This run uses the ASAP7 PDK with modified .lib files. The gates' delay, capacitance and power values were changed, so the results differ from those of the original ASAP7. The other PDK files (.lef, .gds, wire RC) are unchanged.

===== src/rtl/dmem_arb_pkg.sv =====
// Shared types and constants for the data-memory arbiter.
// The arbiter's optional stall statistics are enabled with DMEM_ARBITER_STATS_EN.
package dmem_arb_pkg;

  localparam int WORD_W = 16;
  localparam int ADDR_W = 16;

  typedef enum logic [1:0] {
    GRANT_CORE = 2'd0,
    GRANT_AUX  = 2'd1,
    AUX_RESP   = 2'd2
  } arbState_e;

  // True when the address lies inside a memory of 2**addrLen words.
  function automatic logic inRange(input logic [ADDR_W-1:0] addr, input int unsigned addrLen);
    if (addrLen >= ADDR_W) begin
      return 1'b1;
    end
    return (addr >> addrLen) == {ADDR_W{1'b0}};
  endfunction

endpackage


===== src/rtl/dmem_arbiter_if.sv =====
// Bus bundle between the core, the auxiliary requester, the arbiter and the data memory.
// The slave modport is the arbiter's view; the master modport is the environment's view.
interface dmem_arbiter_if;
  import dmem_arb_pkg::*;

  logic              i_core_req;
  logic              i_core_wr_en;
  logic [ADDR_W-1:0] i_core_addr;
  logic [WORD_W-1:0] i_core_wr_data;
  logic [WORD_W-1:0] o_core_rd_data;
  logic              o_core_stall;

  logic              i_aux_valid;
  logic              i_aux_wr_en;
  logic [ADDR_W-1:0] i_aux_addr;
  logic [WORD_W-1:0] i_aux_wr_data;
  logic              o_aux_ready;
  logic              o_aux_rd_valid;
  logic [WORD_W-1:0] o_aux_rd_data;

  logic              o_mem_wr_en;
  logic [ADDR_W-1:0] o_mem_addr;
  logic [WORD_W-1:0] o_mem_wr_data;
  logic [WORD_W-1:0] i_mem_rd_data;

  modport slave (
    input  i_core_req, i_core_wr_en, i_core_addr, i_core_wr_data,
    output o_core_rd_data, o_core_stall,
    input  i_aux_valid, i_aux_wr_en, i_aux_addr, i_aux_wr_data,
    output o_aux_ready, o_aux_rd_valid, o_aux_rd_data,
    output o_mem_wr_en, o_mem_addr, o_mem_wr_data,
    input  i_mem_rd_data
  );

  modport master (
    output i_core_req, i_core_wr_en, i_core_addr, i_core_wr_data,
    input  o_core_rd_data, o_core_stall,
    output i_aux_valid, i_aux_wr_en, i_aux_addr, i_aux_wr_data,
    input  o_aux_ready, o_aux_rd_valid, o_aux_rd_data,
    input  o_mem_wr_en, o_mem_addr, o_mem_wr_data,
    output i_mem_rd_data
  );

endinterface


===== src/rtl/dmem_arb_ager.sv =====
// Aux starvation guard: counts cycles the aux requester has waited behind the core
// and raises o_force on the cycle that brings the wait to p_MAX_WAIT.
module dmem_arb_ager #(
  parameter int p_MAX_WAIT = 4
) (
  input  logic i_clk,
  input  logic i_rst,
  input  logic i_inc,
  input  logic i_clear,
  output logic o_force
);

  logic [3:0] waitCnt_q;
  logic [3:0] waitCnt_d;

  // The current waiting cycle counts toward the limit, so the comparison uses the incremented value.
  always_comb begin
    waitCnt_d = waitCnt_q;
    if (i_clear) begin
      waitCnt_d = 4'd0;
    end else if (i_inc) begin
      waitCnt_d = waitCnt_q + 4'd1;
    end
    o_force = i_inc && (({1'b0, waitCnt_q} + 5'd1) == 5'(p_MAX_WAIT));
  end

  // Wait counter register.
  always_ff @(posedge i_clk) begin
    if (i_rst) begin
      waitCnt_q <= 4'd0;
    end else begin
      waitCnt_q <= waitCnt_d;
    end
  end

endmodule


===== src/rtl/dmem_arbiter.sv =====
// Two-requester data-memory arbiter: the core has priority, the aux port gets
// single-cycle grants when the core is idle or after waiting p_AUX_MAX_WAIT cycles.
// Define DMEM_ARBITER_STATS_EN to build the saturating core-stall counter.
module dmem_arbiter
  import dmem_arb_pkg::*;
#(
  parameter int p_ADDR_LEN     = 10,
  parameter int p_AUX_MAX_WAIT = 4
) (
  input  logic              i_clk,
  input  logic              i_rst,
  dmem_arbiter_if.slave     bus,
  output logic [WORD_W-1:0] o_conflict_count
);

  arbState_e state_q;
  logic      coreRange_q;
  logic      auxRange_q;
  logic      coreInRange;
  logic      auxInRange;
  logic      agerInc;
  logic      forceGrant;

  assign coreInRange = inRange(bus.i_core_addr, p_ADDR_LEN);
  assign auxInRange  = inRange(bus.i_aux_addr, p_ADDR_LEN);
  assign agerInc     = (state_q == GRANT_CORE) && bus.i_aux_valid && bus.i_core_req;

  dmem_arb_ager #(
    .p_MAX_WAIT(p_AUX_MAX_WAIT)
  ) u_ager (
    .i_clk   (i_clk),
    .i_rst   (i_rst),
    .i_inc   (agerInc),
    .i_clear (state_q == GRANT_AUX),
    .o_force (forceGrant)
  );

  // Ownership FSM; aux grants always return through GRANT_CORE so they never run back to back.
  always_ff @(posedge i_clk) begin
    if (i_rst) begin
      state_q <= GRANT_CORE;
    end else begin
      case (state_q)
        GRANT_CORE: begin
          if (bus.i_aux_valid && (!bus.i_core_req || forceGrant)) begin
            state_q <= GRANT_AUX;
          end
        end
        GRANT_AUX: state_q <= bus.i_aux_wr_en ? GRANT_CORE : AUX_RESP;
        default:   state_q <= GRANT_CORE;
      endcase
    end
  end

  // Remember whether last cycle's addresses were real so returning data can be masked.
  always_ff @(posedge i_clk) begin
    if (i_rst) begin
      coreRange_q <= 1'b0;
      auxRange_q  <= 1'b0;
    end else begin
      coreRange_q <= coreInRange;
      auxRange_q  <= auxInRange;
    end
  end

  // Memory steering and handshake outputs; reset silences every strobe immediately.
  always_comb begin
    bus.o_mem_addr     = bus.i_core_addr;
    bus.o_mem_wr_data  = bus.i_core_wr_data;
    bus.o_mem_wr_en    = bus.i_core_req && bus.i_core_wr_en && coreInRange;
    bus.o_core_stall   = 1'b0;
    bus.o_aux_ready    = 1'b0;
    bus.o_aux_rd_valid = 1'b0;
    case (state_q)
      GRANT_AUX: begin
        bus.o_mem_addr    = bus.i_aux_addr;
        bus.o_mem_wr_data = bus.i_aux_wr_data;
        bus.o_mem_wr_en   = bus.i_aux_valid && bus.i_aux_wr_en && auxInRange;
        bus.o_aux_ready   = 1'b1;
        bus.o_core_stall  = bus.i_core_req;
      end
      AUX_RESP: bus.o_aux_rd_valid = 1'b1;
      default: ;
    endcase
    if (i_rst) begin
      bus.o_mem_wr_en    = 1'b0;
      bus.o_core_stall   = 1'b0;
      bus.o_aux_ready    = 1'b0;
      bus.o_aux_rd_valid = 1'b0;
    end
  end

  assign bus.o_core_rd_data = coreRange_q ? bus.i_mem_rd_data : {WORD_W{1'b0}};
  assign bus.o_aux_rd_data  = auxRange_q ? bus.i_mem_rd_data : {WORD_W{1'b0}};

`ifdef DMEM_ARBITER_STATS_EN
  logic [WORD_W-1:0] conflictCnt_q;

  // Saturating tally of cycles the core spent stalled behind an aux grant.
  always_ff @(posedge i_clk) begin
    if (i_rst) begin
      conflictCnt_q <= {WORD_W{1'b0}};
    end else if (bus.o_core_stall && (conflictCnt_q != {WORD_W{1'b1}})) begin
      conflictCnt_q <= conflictCnt_q + 1'b1;
    end
  end

  assign o_conflict_count = conflictCnt_q;
`else
  assign o_conflict_count = {WORD_W{1'b0}};
`endif

endmodule


===== src/flat_wrapper.sv =====
// flat-port wrapper written by rule: the top's interface ports become plain ports
module dmem_arbiter_flat import dmem_arb_pkg::*;
#(
  parameter int p_ADDR_LEN     = 10,
  parameter int p_AUX_MAX_WAIT = 4
)
  (i_clk, i_rst, o_conflict_count, bus_i_core_req, bus_i_core_wr_en, bus_i_core_addr, bus_i_core_wr_data, bus_o_core_rd_data, bus_o_core_stall, bus_i_aux_valid, bus_i_aux_wr_en, bus_i_aux_addr, bus_i_aux_wr_data, bus_o_aux_ready, bus_o_aux_rd_valid, bus_o_aux_rd_data, bus_o_mem_wr_en, bus_o_mem_addr, bus_o_mem_wr_data, bus_i_mem_rd_data);
  dmem_arbiter_if bus_i ();
  input  logic i_clk;
  input  logic i_rst;
  output logic [WORD_W-1:0] o_conflict_count;
  input wire logic [$bits(bus_i.i_core_req)-1:0] bus_i_core_req;
  input wire logic [$bits(bus_i.i_core_wr_en)-1:0] bus_i_core_wr_en;
  input wire logic [$bits(bus_i.i_core_addr)-1:0] bus_i_core_addr;
  input wire logic [$bits(bus_i.i_core_wr_data)-1:0] bus_i_core_wr_data;
  output wire logic [$bits(bus_i.o_core_rd_data)-1:0] bus_o_core_rd_data;
  output wire logic [$bits(bus_i.o_core_stall)-1:0] bus_o_core_stall;
  input wire logic [$bits(bus_i.i_aux_valid)-1:0] bus_i_aux_valid;
  input wire logic [$bits(bus_i.i_aux_wr_en)-1:0] bus_i_aux_wr_en;
  input wire logic [$bits(bus_i.i_aux_addr)-1:0] bus_i_aux_addr;
  input wire logic [$bits(bus_i.i_aux_wr_data)-1:0] bus_i_aux_wr_data;
  output wire logic [$bits(bus_i.o_aux_ready)-1:0] bus_o_aux_ready;
  output wire logic [$bits(bus_i.o_aux_rd_valid)-1:0] bus_o_aux_rd_valid;
  output wire logic [$bits(bus_i.o_aux_rd_data)-1:0] bus_o_aux_rd_data;
  output wire logic [$bits(bus_i.o_mem_wr_en)-1:0] bus_o_mem_wr_en;
  output wire logic [$bits(bus_i.o_mem_addr)-1:0] bus_o_mem_addr;
  output wire logic [$bits(bus_i.o_mem_wr_data)-1:0] bus_o_mem_wr_data;
  input wire logic [$bits(bus_i.i_mem_rd_data)-1:0] bus_i_mem_rd_data;
  assign bus_i.i_core_req = bus_i_core_req;
  assign bus_i.i_core_wr_en = bus_i_core_wr_en;
  assign bus_i.i_core_addr = bus_i_core_addr;
  assign bus_i.i_core_wr_data = bus_i_core_wr_data;
  assign bus_o_core_rd_data = bus_i.o_core_rd_data;
  assign bus_o_core_stall = bus_i.o_core_stall;
  assign bus_i.i_aux_valid = bus_i_aux_valid;
  assign bus_i.i_aux_wr_en = bus_i_aux_wr_en;
  assign bus_i.i_aux_addr = bus_i_aux_addr;
  assign bus_i.i_aux_wr_data = bus_i_aux_wr_data;
  assign bus_o_aux_ready = bus_i.o_aux_ready;
  assign bus_o_aux_rd_valid = bus_i.o_aux_rd_valid;
  assign bus_o_aux_rd_data = bus_i.o_aux_rd_data;
  assign bus_o_mem_wr_en = bus_i.o_mem_wr_en;
  assign bus_o_mem_addr = bus_i.o_mem_addr;
  assign bus_o_mem_wr_data = bus_i.o_mem_wr_data;
  assign bus_i.i_mem_rd_data = bus_i_mem_rd_data;
  dmem_arbiter #(.p_ADDR_LEN(p_ADDR_LEN), .p_AUX_MAX_WAIT(p_AUX_MAX_WAIT)) u_core (.i_clk(i_clk), .i_rst(i_rst), .bus(bus_i), .o_conflict_count(o_conflict_count));
endmodule

===== config.mk =====
export PLATFORM = asap7
export DESIGN_NAME = dmem_arbiter_flat
export DESIGN_NICKNAME = d
export VERILOG_FILES = /design/src/rtl/dmem_arb_pkg.sv /design/src/rtl/dmem_arbiter_if.sv /design/src/rtl/dmem_arb_ager.sv /design/src/rtl/dmem_arbiter.sv /design/src/flat_wrapper.sv
export SDC_FILE = /design/constraint.sdc
export NUM_CORES = 1
export LEC_CHECK = 0
export BUFFER_PORTS_ARGS = -buffer_cell BUFx2_ASAP7_75t_R
export CAP_MARGIN = 10
export CELL_PAD_IN_SITES_DETAIL_PLACEMENT = 1
export CELL_PAD_IN_SITES_GLOBAL_PLACEMENT = 1
export CORE_MARGIN = 1.5
export CORE_UTILIZATION = 19
export CORNER = TC
export CTS_CLUSTER_SIZE = 28
export DETAILED_ROUTE_END_ITERATION = 16
export GPL_TIMING_DRIVEN = 0
export PLACE_DENSITY_LB_ADDON = 0.25
export SLEW_MARGIN = 40
export SYNTH_ARGS = -nofsm -noshare
export SYNTH_HDL_FRONTEND = slang
export SYNTH_SLANG_ARGS = --single-unit
export TC_NLDM_LIB_FILES = /design/modified/asap7sc7p5t_AO_RVT_TT_nldm_211120.lib /design/modified/asap7sc7p5t_INVBUF_RVT_TT_nldm_220122.lib /design/modified/asap7sc7p5t_OA_RVT_TT_nldm_211120.lib /design/modified/asap7sc7p5t_SIMPLE_RVT_TT_nldm_211120.lib /design/modified/asap7sc7p5t_SEQ_RVT_TT_nldm_220123.lib

===== constraint.sdc =====
# times in ps, capacitances in fF
create_clock -name i_clk -period 200 [get_ports i_clk]
set_input_delay 30 -clock i_clk [delete_from_list [all_inputs] [get_ports i_clk]]
set_output_delay 30 -clock i_clk [all_outputs]
set_load 5 [all_outputs]

===== asap7_excerpts/config.mk =====
# From asap7/config.mk (excerpt)
# A value set with ?= is a default, which the design's own settings replace.
export DONT_USE_CELLS          = *x1p*_ASAP7* *xp*_ASAP7*
export DONT_USE_CELLS          += SDF* ICG*
export PLACE_DENSITY ?= 0.60
export MIN_ROUTING_LAYER       ?= M2
export MIN_CLK_ROUTING_LAYER   ?= M4
export MAX_ROUTING_LAYER       ?= M7

===== asap7_excerpts/tech.lef =====
# From asap7/lef/asap7_tech_1x_201209.lef (excerpt)
LAYER M2
  TYPE ROUTING ;
  DIRECTION HORIZONTAL ;
  WIDTH 0.018 ;
  PITCH 0.045 0.036 ;
END M2
LAYER M3
  TYPE ROUTING ;
  DIRECTION VERTICAL ;
  PITCH 0.036 ;
  WIDTH 0.018 ;
END M3
LAYER M4
  TYPE ROUTING ;
  DIRECTION HORIZONTAL ;
  PITCH 0.048 ;
  WIDTH 0.024 ;
END M4
LAYER M5
  TYPE ROUTING ;
  DIRECTION VERTICAL ;
  PITCH 0.048 ;
  WIDTH 0.024 ;
END M5
LAYER M6
  TYPE ROUTING ;
  DIRECTION HORIZONTAL ;
  PITCH 0.064 ;
  WIDTH 0.032 ;
END M6
LAYER M7
  TYPE ROUTING ;
  DIRECTION VERTICAL ;
  PITCH 0.064 ;
  WIDTH 0.032 ;
  TYPE ROUTING ;
  DIRECTION VERTICAL ;
END M7
# From asap7/lef/asap7sc7p5t_28_R_1x_220121a.lef (excerpt)
SITE asap7sc7p5t
  CLASS CORE ;
  SIZE 0.054 BY 0.270 ;
END asap7sc7p5t

===== asap7_excerpts/setRC.tcl =====
# From asap7/setRC.tcl (excerpt)
# kohm/um and fF/um, for estimates until the routed wires are extracted.
set_layer_rc -layer M2 -resistance 4.62311E-02 -capacitance 1.84542E-01
set_layer_rc -layer M3 -resistance 3.63251E-02 -capacitance 1.53955E-01
set_layer_rc -layer M4 -resistance 2.03083E-02 -capacitance 1.89434E-01
set_layer_rc -layer M5 -resistance 1.93005E-02 -capacitance 1.71593E-01
set_layer_rc -layer M6 -resistance 1.18619E-02 -capacitance 1.76146E-01
set_layer_rc -layer M7 -resistance 1.25311E-02 -capacitance 1.47030E-01
set_wire_rc -signal -resistance 3.23151E-02 -capacitance 1.73323E-01
set_wire_rc -clock -resistance 5.13971E-02 -capacitance 1.44549E-01

===== asap7_excerpts/modified/cells.lib =====
/* Modified .lib (not the original ASAP7 values) */
/* An excerpt, not the whole library; the values are the modified ones that the flow read. Cells:
   for some kinds of gate, the type with the most instances after synthesis. Some cells of the worst
   setup path after synthesis are included. Some of that path's arcs have their delay table, with
   only the index points near the path's slews and loads. Further tables are examples, with their
   first few index points only. All files have the units and conditions of the first. Everything
   else is left out. */
/* /design/modified/asap7sc7p5t_AO_RVT_TT_nldm_211120.lib (modified) */
library (asap7sc7p5t_AO_RVT_TT_nldm_211120) {
  delay_model : table_lookup;
  capacitive_load_unit (1,ff);
  leakage_power_unit : "1pW";
  time_unit : "1ps";
  voltage_unit : "1V";
  nom_voltage : 0.7;
  lu_table_template (delay_template_7x7_x1) {
    variable_1 : input_net_transition;
    variable_2 : total_output_net_capacitance;
  }
  power_lut_template (power_template_7x7_x1) {
    variable_1 : input_transition_time;
    variable_2 : total_output_net_capacitance;
  }
  cell (AO21x1_ASAP7_75t_R) {
    area : 0.08748;
    leakage_power () {
      value : 75.2265;
    }
    pin (Y) {
      direction : output;
      function : "(A1 * A2) + (B)";
      timing () {
        related_pin : "A1";
        timing_sense : positive_unate;
        timing_type : combinational;
        cell_rise (delay_template_7x7_x1) {
          index_1 ("5, 10");
          index_2 ("0.72, 1.44, 2.88");
          values ( \
            "11.7799, 14.092, 18.2934", \
            "12.5627, 14.8737, 19.0711" \
          );
        }
      }
      internal_power () {
        related_pin : "B";
        when : "(!A1 * !A2)";
        rise_power (power_template_7x7_x1) {
          index_1 ("5, 10, 20");
          index_2 ("0.72, 1.44");
          values ( \
            "0.150597, 0.156638", \
            "0.144399, 0.150098", \
            "0.138326, 0.143129" \
          );
        }
      }
    }
    pin (A1) {
      direction : input;
      capacitance : 0.622748;
      rise_capacitance : 0.622748;
      fall_capacitance : 0.613176;
    }
    pin (A2) {
      direction : input;
      capacitance : 0.638422;
      rise_capacitance : 0.638422;
      fall_capacitance : 0.637963;
    }
    pin (B) {
      direction : input;
      capacitance : 0.639225;
      rise_capacitance : 0.632251;
      fall_capacitance : 0.639225;
    }
  }
}
/* /design/modified/asap7sc7p5t_INVBUF_RVT_TT_nldm_220122.lib (modified) */
library (asap7sc7p5t_INVBUF_RVT_TT_nldm_211120) {
  lu_table_template (delay_template_7x7_x1) {
    variable_1 : input_net_transition;
    variable_2 : total_output_net_capacitance;
  }
  cell (BUFx2_ASAP7_75t_R) {
    area : 0.0729;
    leakage_power () {
      value : 92.7697;
    }
    pin (Y) {
      direction : output;
      function : "A";
      timing () {
        related_pin : "A";
        timing_sense : positive_unate;
        timing_type : combinational;
        cell_rise (delay_template_7x7_x1) {
          index_1 ("5, 10, 20");
          index_2 ("2.88, 5.76, 11.52, 23.04");
          values ( \
            "19.0601, 24.6836, 35.4496, 56.7048", \
            "20.6677, 26.3942, 37.0962, 58.3279", \
            "23.729, 29.3276, 40.0271, 61.3027" \
          );
        }
      }
    }
    pin (A) {
      direction : input;
      capacitance : 0.619764;
      rise_capacitance : 0.619764;
      fall_capacitance : 0.619707;
    }
  }
  cell (INVx1_ASAP7_75t_R) {
    area : 0.04374;
    leakage_power () {
      value : 51.6704;
    }
    pin (Y) {
      direction : output;
      function : "!A";
      timing () {
        related_pin : "A";
        timing_sense : negative_unate;
        timing_type : combinational;
        cell_rise (delay_template_7x7_x1) {
          index_1 ("10, 20, 40");
          index_2 ("2.88, 5.76, 11.52");
          values ( \
            "13.1578, 21.8409, 39.0955", \
            "16.0851, 24.6677, 41.8318", \
            "21.4594, 30.371, 47.5099" \
          );
        }
      }
    }
    pin (A) {
      direction : input;
      capacitance : 0.613729;
      rise_capacitance : 0.613729;
      fall_capacitance : 0.613451;
    }
  }
}
/* /design/modified/asap7sc7p5t_OA_RVT_TT_nldm_211120.lib (modified) */
library (asap7sc7p5t_OA_RVT_TT_nldm_211120) {
  lu_table_template (delay_template_7x7_x1) {
    variable_1 : input_net_transition;
    variable_2 : total_output_net_capacitance;
  }
  cell (OA21x2_ASAP7_75t_R) {
    area : 0.10206;
    leakage_power () {
      value : 152.927;
    }
    pin (Y) {
      direction : output;
      function : "(A1 * B) + (A2 * B)";
      timing () {
        related_pin : "A1";
        timing_sense : positive_unate;
        timing_type : combinational;
        cell_rise (delay_template_7x7_x1) {
          index_1 ("5, 10, 20");
          index_2 ("1.44, 2.88, 5.76");
          values ( \
            "26.9247, 31.6323, 39.803", \
            "28.866, 33.5704, 41.7311", \
            "33.0916, 37.7245, 45.8995" \
          );
        }
      }
    }
    pin (A1) {
      direction : input;
      capacitance : 0.582418;
      rise_capacitance : 0.574502;
      fall_capacitance : 0.582418;
    }
    pin (A2) {
      direction : input;
      capacitance : 0.614136;
      rise_capacitance : 0.61312;
      fall_capacitance : 0.614136;
    }
    pin (B) {
      direction : input;
      capacitance : 0.601287;
      rise_capacitance : 0.601287;
      fall_capacitance : 0.593367;
    }
  }
}
/* /design/modified/asap7sc7p5t_SIMPLE_RVT_TT_nldm_211120.lib (modified) */
library (asap7sc7p5t_SIMPLE_RVT_TT_nldm_211120) {
  lu_table_template (delay_template_7x7_x1) {
    variable_1 : input_net_transition;
    variable_2 : total_output_net_capacitance;
  }
  power_lut_template (power_template_7x7_x1) {
    variable_1 : input_transition_time;
    variable_2 : total_output_net_capacitance;
  }
  cell (AND2x2_ASAP7_75t_R) {
    area : 0.08748;
    leakage_power () {
      value : 154.28;
    }
    pin (Y) {
      direction : output;
      function : "(A * B)";
      timing () {
        related_pin : "B";
        timing_sense : positive_unate;
        timing_type : combinational;
        cell_rise (delay_template_7x7_x1) {
          index_1 ("20, 40, 80");
          index_2 ("1.44, 2.88, 5.76, 11.52");
          values ( \
            "25.5355, 29.329, 35.9955, 48.4525", \
            "30.9367, 34.823, 41.5662, 53.9787", \
            "38.0808, 42.0094, 48.8042, 61.3568" \
          );
        }
      }
      internal_power () {
        related_pin : "B";
        rise_power (power_template_7x7_x1) {
          index_1 ("5, 10, 20");
          index_2 ("1.44, 2.88, 5.76");
          values ( \
            "0.334435, 0.349576, 0.365079", \
            "0.327976, 0.34295, 0.358809", \
            "0.31634, 0.32503, 0.338861" \
          );
        }
      }
    }
    pin (A) {
      direction : input;
      capacitance : 0.44466;
      rise_capacitance : 0.44466;
      fall_capacitance : 0.432495;
    }
    pin (B) {
      direction : input;
      capacitance : 0.484216;
      rise_capacitance : 0.483943;
      fall_capacitance : 0.484216;
    }
  }
  cell (AND3x1_ASAP7_75t_R) {
    area : 0.08748;
    pin (Y) {
      direction : output;
      function : "(A * B * C)";
      timing () {
        related_pin : "A";
        timing_sense : positive_unate;
        timing_type : combinational;
        cell_rise (delay_template_7x7_x1) {
          index_1 ("20, 40, 80");
          index_2 ("0.72, 1.44");
          values ( \
            "27.629, 31.5718", \
            "32.7943, 36.8555", \
            "39.7786, 43.848" \
          );
        }
      }
    }
    pin (A) {
      direction : input;
      capacitance : 0.542575;
      rise_capacitance : 0.541974;
      fall_capacitance : 0.542575;
    }
    pin (B) {
      direction : input;
      capacitance : 0.508774;
      rise_capacitance : 0.508774;
      fall_capacitance : 0.497813;
    }
    pin (C) {
      direction : input;
      capacitance : 0.508107;
      rise_capacitance : 0.508107;
      fall_capacitance : 0.496135;
    }
  }
  cell (NAND2x1_ASAP7_75t_R) {
    area : 0.08748;
    leakage_power () {
      value : 96.7096;
    }
    pin (Y) {
      direction : output;
      function : "(!A) + (!B)";
      timing () {
        related_pin : "A";
        timing_sense : negative_unate;
        timing_type : combinational;
        cell_rise (delay_template_7x7_x1) {
          index_1 ("5, 10");
          index_2 ("0.72, 1.44");
          values ( \
            "11.4148, 14.6754", \
            "13.3018, 16.6694" \
          );
        }
      }
    }
    pin (A) {
      direction : input;
      capacitance : 0.960478;
      rise_capacitance : 0.960478;
      fall_capacitance : 0.925352;
    }
    pin (B) {
      direction : input;
      capacitance : 0.960621;
      rise_capacitance : 0.959178;
      fall_capacitance : 0.960621;
    }
  }
  cell (NOR2x1_ASAP7_75t_R) {
    area : 0.08748;
    leakage_power () {
      value : 51.6996;
    }
    pin (Y) {
      direction : output;
      function : "(!A * !B)";
      timing () {
        related_pin : "A";
        timing_sense : negative_unate;
        timing_type : combinational;
        cell_rise (delay_template_7x7_x1) {
          index_1 ("5, 10");
          index_2 ("0.72, 1.44");
          values ( \
            "6.64724, 8.65669", \
            "7.72415, 9.74946" \
          );
        }
      }
    }
    pin (A) {
      direction : input;
      capacitance : 0.981333;
      rise_capacitance : 0.944468;
      fall_capacitance : 0.981333;
    }
    pin (B) {
      direction : input;
      capacitance : 0.996836;
      rise_capacitance : 0.996836;
      fall_capacitance : 0.994416;
    }
  }
  cell (OR4x1_ASAP7_75t_R) {
    area : 0.10206;
    leakage_power () {
      value : 60.4023;
    }
    pin (Y) {
      direction : output;
      function : "(A) + (B) + (C) + (D)";
      timing () {
        related_pin : "A";
        timing_sense : positive_unate;
        timing_type : combinational;
        cell_rise (delay_template_7x7_x1) {
          index_1 ("5, 10, 20");
          index_2 ("0.72, 1.44, 2.88");
          values ( \
            "9.17762, 11.2623, 15.2219", \
            "10.3302, 12.405, 16.3683", \
            "12.3123, 14.3883, 18.3568" \
          );
        }
      }
    }
    pin (A) {
      direction : input;
      capacitance : 0.685601;
      rise_capacitance : 0.685601;
      fall_capacitance : 0.681373;
    }
    pin (B) {
      direction : input;
      capacitance : 0.634633;
      rise_capacitance : 0.622235;
      fall_capacitance : 0.634633;
    }
    pin (C) {
      direction : input;
      capacitance : 0.629944;
      rise_capacitance : 0.617583;
      fall_capacitance : 0.629944;
    }
    pin (D) {
      direction : input;
      capacitance : 0.652317;
      rise_capacitance : 0.638011;
      fall_capacitance : 0.652317;
    }
  }
  cell (TIELOx1_ASAP7_75t_R) {
    area : 0.04374;
    leakage_power () {
      value : 2.05293;
    }
    pin (L) {
      direction : output;
      function : "0";
    }
  }
  cell (XNOR2x2_ASAP7_75t_R) {
    area : 0.16038;
    leakage_power () {
      value : 137.191;
    }
    pin (Y) {
      direction : output;
      function : "(A * B) + (!A * !B)";
      timing () {
        related_pin : "A";
        timing_sense : positive_unate;
        timing_type : combinational;
        when : "B";
        cell_rise (delay_template_7x7_x1) {
          index_1 ("5, 10, 20");
          index_2 ("1.44, 2.88, 5.76");
          values ( \
            "14.9705, 17.4971, 21.8358", \
            "15.7599, 18.286, 22.6257", \
            "17.2968, 19.8146, 24.1381" \
          );
        }
      }
    }
    pin (A) {
      direction : input;
      capacitance : 1.00183;
      rise_capacitance : 0.997445;
      fall_capacitance : 1.00183;
    }
    pin (B) {
      direction : input;
      capacitance : 0.968558;
      rise_capacitance : 0.968558;
      fall_capacitance : 0.860843;
    }
  }
}
/* /design/modified/asap7sc7p5t_SEQ_RVT_TT_nldm_220123.lib (modified) */
library (asap7sc7p5t_SEQ_RVT_TT_nldm_220123) {
  lu_table_template (delay_template_7x7) {
    variable_1 : input_net_transition;
    variable_2 : total_output_net_capacitance;
  }
  power_lut_template (passive_power_template_7x1) {
    variable_1 : input_transition_time;
  }
  cell (DFFHQNx1_ASAP7_75t_R) {
    area : 0.2916;
    leakage_power () {
      value : 144.734;
    }
    pin (QN) {
      direction : output;
      function : "IQN";
      timing () {
        related_pin : "CLK";
        timing_sense : non_unate;
        timing_type : rising_edge;
        cell_fall (delay_template_7x7) {
          index_1 ("5, 10");
          index_2 ("1.44, 2.88");
          values ( \
            "51.6417, 60.1238", \
            "53.4138, 61.8968" \
          );
        }
      }
    }
    pin (CLK) {
      direction : input;
      capacitance : 0.43201;
      rise_capacitance : 0.431765;
      fall_capacitance : 0.43201;
      internal_power () {
        when : "(!D * !QN)";
        fall_power (passive_power_template_7x1) {
          index_1 ("5, 10, 20");
          values ( \
            "0.780418, 0.775751, 0.767728" \
          );
        }
      }
    }
    pin (D) {
      direction : input;
      capacitance : 0.508528;
      rise_capacitance : 0.508528;
      fall_capacitance : 0.505692;
    }
    ff (IQN,IQNN) {
      clocked_on : "CLK";
      next_state : "!D";
    }
  }
}

The following results are with the modified .lib, not the original.
=== Word-level counts from Yosys, hierarchy flattened ===
Cells that the tools add are included.

* Register bits: 8
* Bits in latches: 0
* Memory bits (writable): 0
* Memory bits (read-only): 0
* Output and inout port bits: 84
* Memories: 0

* Add/subtract/negate cells: 2
* Multipliers: 0
* Divide/modulo/power cells: 0
* Magnitude comparators: 0
* Equality and inequality tests: 4
* Shifts and indexed selects: 0
* Mux-type cells: 15
* Bitwise gates (word level): 0
* Reduce and logical (&&, ||, !) cells: 14

{| class="wikitable"
|+ Operators with widths
! kind !! number
|-
| $mux W16 || 4
|-
| $logic_not A16 Y1 || 2
|-
| $logic_and A1 B1 Y1 || 8
|-
| $mux W1 || 8
|-
| $add A4 B1 Y5 const B || 1
|-
| $eq A5 B3 Y1 const B || 1
|-
| $add A4 B1 Y4 const B || 1
|-
| $mux W2 || 2
|-
| $pmux W2 S2 || 1
|-
| $eq A2 B1 Y1 const B || 1
|-
| $eq A2 B2 Y1 const B || 1
|-
| $logic_not A2 Y1 || 1
|-
| $ne A2 B2 Y1 const B || 1
|-
| $reduce_or A2 Y1 || 1
|-
| $logic_not A1 Y1 || 1
|-
| $logic_or A1 B1 Y1 || 1
|}

=== Logic depth before layout (Yosys ltp) ===
* Depth after elaboration: 8
* Gate-level depth with buffers: 4

=== Cells and area by module ===
Synthesis repeated with hierarchy kept, for this count alone.

* Cells, all modules: 181
* Area total of the unflattened synthesis: 18.108 µm²

{| class="wikitable"
|+ By module, submodules not included
! module !! instances !! cells each !! area an instance (µm²) !! sequential area each (µm²)
|-
| dmem_arbiter || 1 || 158 || 14.930 || 1.166
|-
| dmem_arb_ager || 1 || 23 || 3.178 || 1.166
|}

=== Least setup slack after synthesis ===
OpenSTA, ideal clock, no wires.

* Kind: flip-flop to output port
* Start: register u_core.state_q[0]
* End: output bus_o_core_stall
* Data arrival time: 182.1 ps
* Data required time: 170.0 ps
* Setup slack: -12.1 ps
* Stages on the path, launching flop included: 5
* Path buffers: 1
* Cells stage by stage: DFFHQNx1 INVx1 AND3x1 BUFx2 AND2x2

* Cells in the longest elaborated chain, start to end: 3

{| class="wikitable"
|+ Ends and longest elaborated chain
! item !! line !! text
|-
| start, declared || dmem_arbiter.sv:16 || <nowiki>arbState_e state_q;</nowiki>
|-
| start signal, assigned || dmem_arbiter.sv:49 || <nowiki>GRANT_AUX: state_q <= bus.i_aux_wr_en ? GRANT_CORE : AUX_RESP;</nowiki>
|-
| $eq A2 B1 Y1 || dmem_arbiter.sv:74 || <nowiki>case (state_q)</nowiki>
|-
| $mux W1 || dmem_arbiter.sv:74 ||
|-
| $mux W1 || dmem_arbiter.sv:85 || <nowiki>if (i_rst) begin</nowiki>
|-
| end, declared || flat_wrapper.sv:17 || <nowiki>output wire logic [$bits(bus_i.o_core_stall)-1:0] bus_o_core_stall;</nowiki>
|}

Every way passes these cells.

=== Final worst setup path ===
* Start: register u_core.state_q[1]
* End: output bus_o_mem_wr_en

* Cells in the longest elaborated chain, start to end: 3

{| class="wikitable"
|+ Ends and longest elaborated chain
! item !! line !! text
|-
| $eq A2 B1 Y1 || dmem_arbiter.sv:74 ||
|-
| $mux W1 || dmem_arbiter.sv:74 ||
|-
| $mux W1 || dmem_arbiter.sv:85 ||
|-
| end, declared || flat_wrapper.sv:25 || <nowiki>output wire logic [$bits(bus_i.o_mem_wr_en)-1:0] bus_o_mem_wr_en;</nowiki>
|}

Every way passes these cells.

=== The excerpt's cells in the synthesized netlist ===
{| class="wikitable"
|+ Instances and area
! library cell !! number !! area (µm²)
|-
| AND2x2 || 37 || 3.237
|-
| AND3x1 || 37 || 3.237
|-
| AO21x1 || 33 || 2.887
|-
| BUFx2 || 29 || 2.114
|-
| INVx1 || 11 || 0.481
|-
| DFFHQNx1 || 8 || 2.333
|-
| OA21x2 || 3 || 0.306
|-
| NOR2x1 || 3 || 0.262
|-
| OR4x1 || 2 || 0.204
|-
| NAND2x1 || 2 || 0.175
|-
| XNOR2x2 || 1 || 0.160
|-
| TIELOx1 || 1 || 0.044
|-
| other types (9) || 12 || 1.400
|-
| all cells || 179 || 16.840
|}

=== Slew, load and delay along the worst setup path after synthesis ===
OpenSTA, ideal clock, no wires.

* Kind: flip-flop to output port
* Clock arrival at the launching flip-flop: 0.0 ps

{| class="wikitable"
|+ Arc by arc
! library cell !! arc !! transitions !! input transition (ps) !! load capacitance (fF) !! arc delay (ps) !! output arrival (ps)
|-
| DFFHQNx1 || CLK to QN || rise to fall || 0.0 || 2.83 || 58.1 || 58.1
|-
| INVx1 || A to Y || fall to rise || 35.3 || 4.99 || 26.7 || 84.7
|-
| AND3x1 || A to Y || rise to rise || 37.5 || 0.62 || 31.6 || 116.3
|-
| BUFx2 || A to Y || rise to rise || 13.4 || 6.51 || 28.8 || 145.1
|-
| AND2x2 || B to Y || rise to rise || 29.9 || 5.00 || 37.0 || 182.1
|}

* Data arrival time: 182.1 ps
* Data required time: 170.0 ps
* Setup slack: -12.1 ps

The following results are with the modified .lib, not the original.
==> results.yml <==
floorplan:
  rows: 34
  start_util: 0.195
  io_pins: 170
  die_y_um: 12.4
  core-area_um2: 86.3
  dieArea_um2: 154
  die_x_um: 12.4
timing:
  fin_crit_ps: 243
  slew_headroom: 0.845
  setup_slack_ps: -43.3
  holdWs_ps: 12.7
  worst_slew_pin_slew_ps: 49.5
  finalCritPeriodShare: 1.22
  hold_viol: 0
  setup_viol: 37
  fmaxAchievable_ghz: 4.11
  maxSlewViolCount: 0
  fin_skew_ps: 1.50
  rsz0062_at_grt: "true"
critical_path:
  reg2reg_depth: 5
  path_buf_inv: 3
  required_ps: 170
  critical_path.top_delay_family: "flip-flops"
  critical_path_arrival_ps: 213
  path_class: "register to primary output"
  cp_slowest_cell: "DFFHQNx1"
  startpoint_type: "register"
  rrSetupSlack_ps: -4
  cp_cell_sequence: "BUFx3, INVx2, OA21x2, AO33x2, BUFx6f"
  r2r_end: "u_core.u_ager.waitCnt_q[3]$_SDFFE_PP0P_"
  cp-end-kind: "primary output"
  slowest_delay_ps: 61
  critPathMaxFanout: 5
  rr_startpoint: "u_core.state_q[0]$_SDFFE_PP0P_"
power:
  pwr-share-seq: 0.223
  irDropWorstVdd_mv: 2.05
  powerDensity_nw_per_um2: 8630
  sw_frac_of_total: 0.301
  p_sw_w: 0.0000921
  p_clk_frac: 0.132
  p_leak_nw: 33.4
  p_comb_frac: 0.645
  internal_power_w: 0.000214
status:
  outcome: "finished, violations left"
  violations: "negative setup slack"
drt:
  drt-total-wl_um: 826
  antenna_left: 0
  dr.pass1.iters: 3
  vias: 2273
  wl_per_cell_um: 1.94
  drc_errors: 0
  drt-vias-per-instance: 5.35
  dr.first_iter.drc_count: 13
logic_synthesis:
  synth_comb_area_leader: "simple AND/OR/NAND/NOR gates"
  synthAdderAreaFrac: 0
  postSynthCellCount: 179
  yosysTopAreaCell: "AND2x2"
  netlist.area_leader.share: 0.192
  synth_compound_area_frac: 0.221
  yosysSeqAreaShare: 0.139
  synth_simple_gate_area_frac: 0.466
  synth_area_leaders: "AND2x2 (19%), AND3x1 (19%), AO21x1 (17%)"
  synth-xor-area-share: 0.00952
  syn_area_um2: 16.8
  synth.distinct_cells: 21
  synth.avg_cell_area_um2: 0.0941
  yosys_warnings: 1
  ys_ff_latch: 8
flow_run:
  maxCapViolCount: 0
placed_design:
  routabilityCongestion: 0.527
  place_ws_ps: -31.1
  post-dp-hpwl_um: 721
  port-buffer-count: 153
worst_hold_path:
  hp-start: "i_rst"
  hold_path_class: "input pin to register"
  hold_path_end: "u_core.coreRange_q$_SDFF_PP0_"
  min_path_cells: 3
global_route:
  grt_max_degree: 11
  grt_pass1_vias: 2350
  grtUsageTotal: 0.0596
  grt.overflow.total: 0
  grt_pass1_wl_um: 1180
clock_network:
  ctsLongestPathBuffers: 2
  cts_sinks: 8
  clk_latency_ps: 35
  htreeDepth: 1
  clockRootBuffer: "BUFx2"
  cts_tree: "built"
  cts_buffers: 3
  cts.clk_slew.worst_paths_ps: 14
cells_and_area:
  final_nets: 445
  layout-drive-gt1-share: 0.683
  post-route-util: 0.411
  n_antenna_cell: 0
  syn_to_final_growth_pct: 110
==> metrics by stage <==
step	cell area (um^2)	instances	total power, W	setup TNS, ps
after global routing	35.4	425	0.000316	-1705
after floorplan	17.6	194	0.000163	-26.0
after CTS	33.0	424	0.000295	-1499
after global placement	30.7	415	0.000237	-935
final	35.4	425	0.000306	-1344
after detailed placement	30.7	415	0.000238	-929
==> area by class of cell <==
class                      instances  area, um^2
sequential                         8        2.33
tap                               68        1.98
buffer                            29        2.83
fill                             661        50.8
tie                               16       0.700
inverter                          11       0.539
timing repair buffer             161        14.7
multi-input combinational        129        12.1
clock buffer                       3       0.219
==> state kept, by name, summed over array words and instances, names as in the netlist <==
name                     count
u_core.auxRange_q            1
u_core.coreRange_q           1
u_core.state_q               2
u_core.u_ager.waitCnt_q      4
==> power groups by stage <==
stage / logic [W] / registers [W] / clock network (W)
after floorplan: 0.0000931 / 0.0000700 / 0
after global placement: 0.000167 / 0.0000702 / 0
after detailed placement: 0.000167 / 0.0000702 / 0
after CTS: 0.000185 / 0.0000681 / 0.0000417
after global routing: 0.000203 / 0.0000681 / 0.0000441
final: 0.000197 / 0.0000682 / 0.0000404
==> worst max path at each step <==
stage,from,slack (ps),to,depth (start not counted)
final,u_core.state_q[1]$_SDFFE_PP0P_,-43,bus_o_mem_wr_en,5
after CTS,u_core.state_q[1]$_SDFFE_PP0P_,-48,bus_o_mem_wr_data[11],5
after floorplan,u_core.state_q[0]$_SDFFE_PP0P_,-0.9,bus_o_mem_addr[0],4
after detailed placement,u_core.state_q[0]$_SDFFE_PP0P_,-31,bus_o_mem_addr[14],5
after global placement,u_core.state_q[0]$_SDFFE_PP0P_,-31,bus_o_mem_wr_data[11],5
after global routing,u_core.state_q[1]$_SDFFE_PP0P_,-52,bus_o_mem_wr_en,5
==> logic make-up (layout without fill, tap and decap cells) <==
family | count (synthesis) | in the layout
other cells | 1 | 16
simple gates | 88 | 88
compound gates | 40 | 40
buf+inv | 41 | 204
flops | 8 | 8
xor+xnor | 1 | 1
==> cells in the final DEF, fill, tap and decap left out, types with 2 or more instances in the layout <==
cell,Yosys,final
OR2x2,2,2
OA21x2,3,3
AO21x1,33,33
OR3x1,2,2
OR4x1,2,2
AND2x2,37,33
AOI21x1,2,2
DFFHQNx1,8,8
AND2x4,0,4
TIELOx1,1,16
BUFx3,0,48
INVx1,11,7
INVx2,0,4
AND3x1,37,36
NOR2x1,3,3
BUFx6f,1,41
BUFx2,29,104
==> cell usage after synthesis <==
master	count
AND2x2	37
AND3x1	37
AO21x1	33
BUFx2	29
INVx1	11
DFFHQNx1	8
NOR2x1	3
OA21x2	3
AOI21x1	2
NAND2x1	2
OR2x2	2
OR3x1	2
OR4x1	2
AND4x1	1
AND4x2	1
AO221x1	1
AO33x2	1
BUFx6f	1
NOR3x1	1
TIELOx1	1
XNOR2x2	1
==> repair_timing <==
item                                   4_1_cts  5_1_grt
pin swaps                                    6       21
setup endpoints to repair                   56       69
gates cloned                                 1        0
setup buffers                                6        1
endpoints found under the hold margin        0        0
hold buffers                                 0        0
gates resized for setup                     66       74
==> metal layers <==
metal / global-route usage / wire (um)
M2: 0.111 / 251
M6: 0 / 0
M4: 0.0335 / 111
M7: 0 / 0
M5: 0.0426 / 118
M3: 0.109 / 343
==> tightest hold or removal path: stages <==
cell,delay (ps)
BUFx2,17
OR3x1,10
INVx1,4
Power figures use the tool's default switching activity.
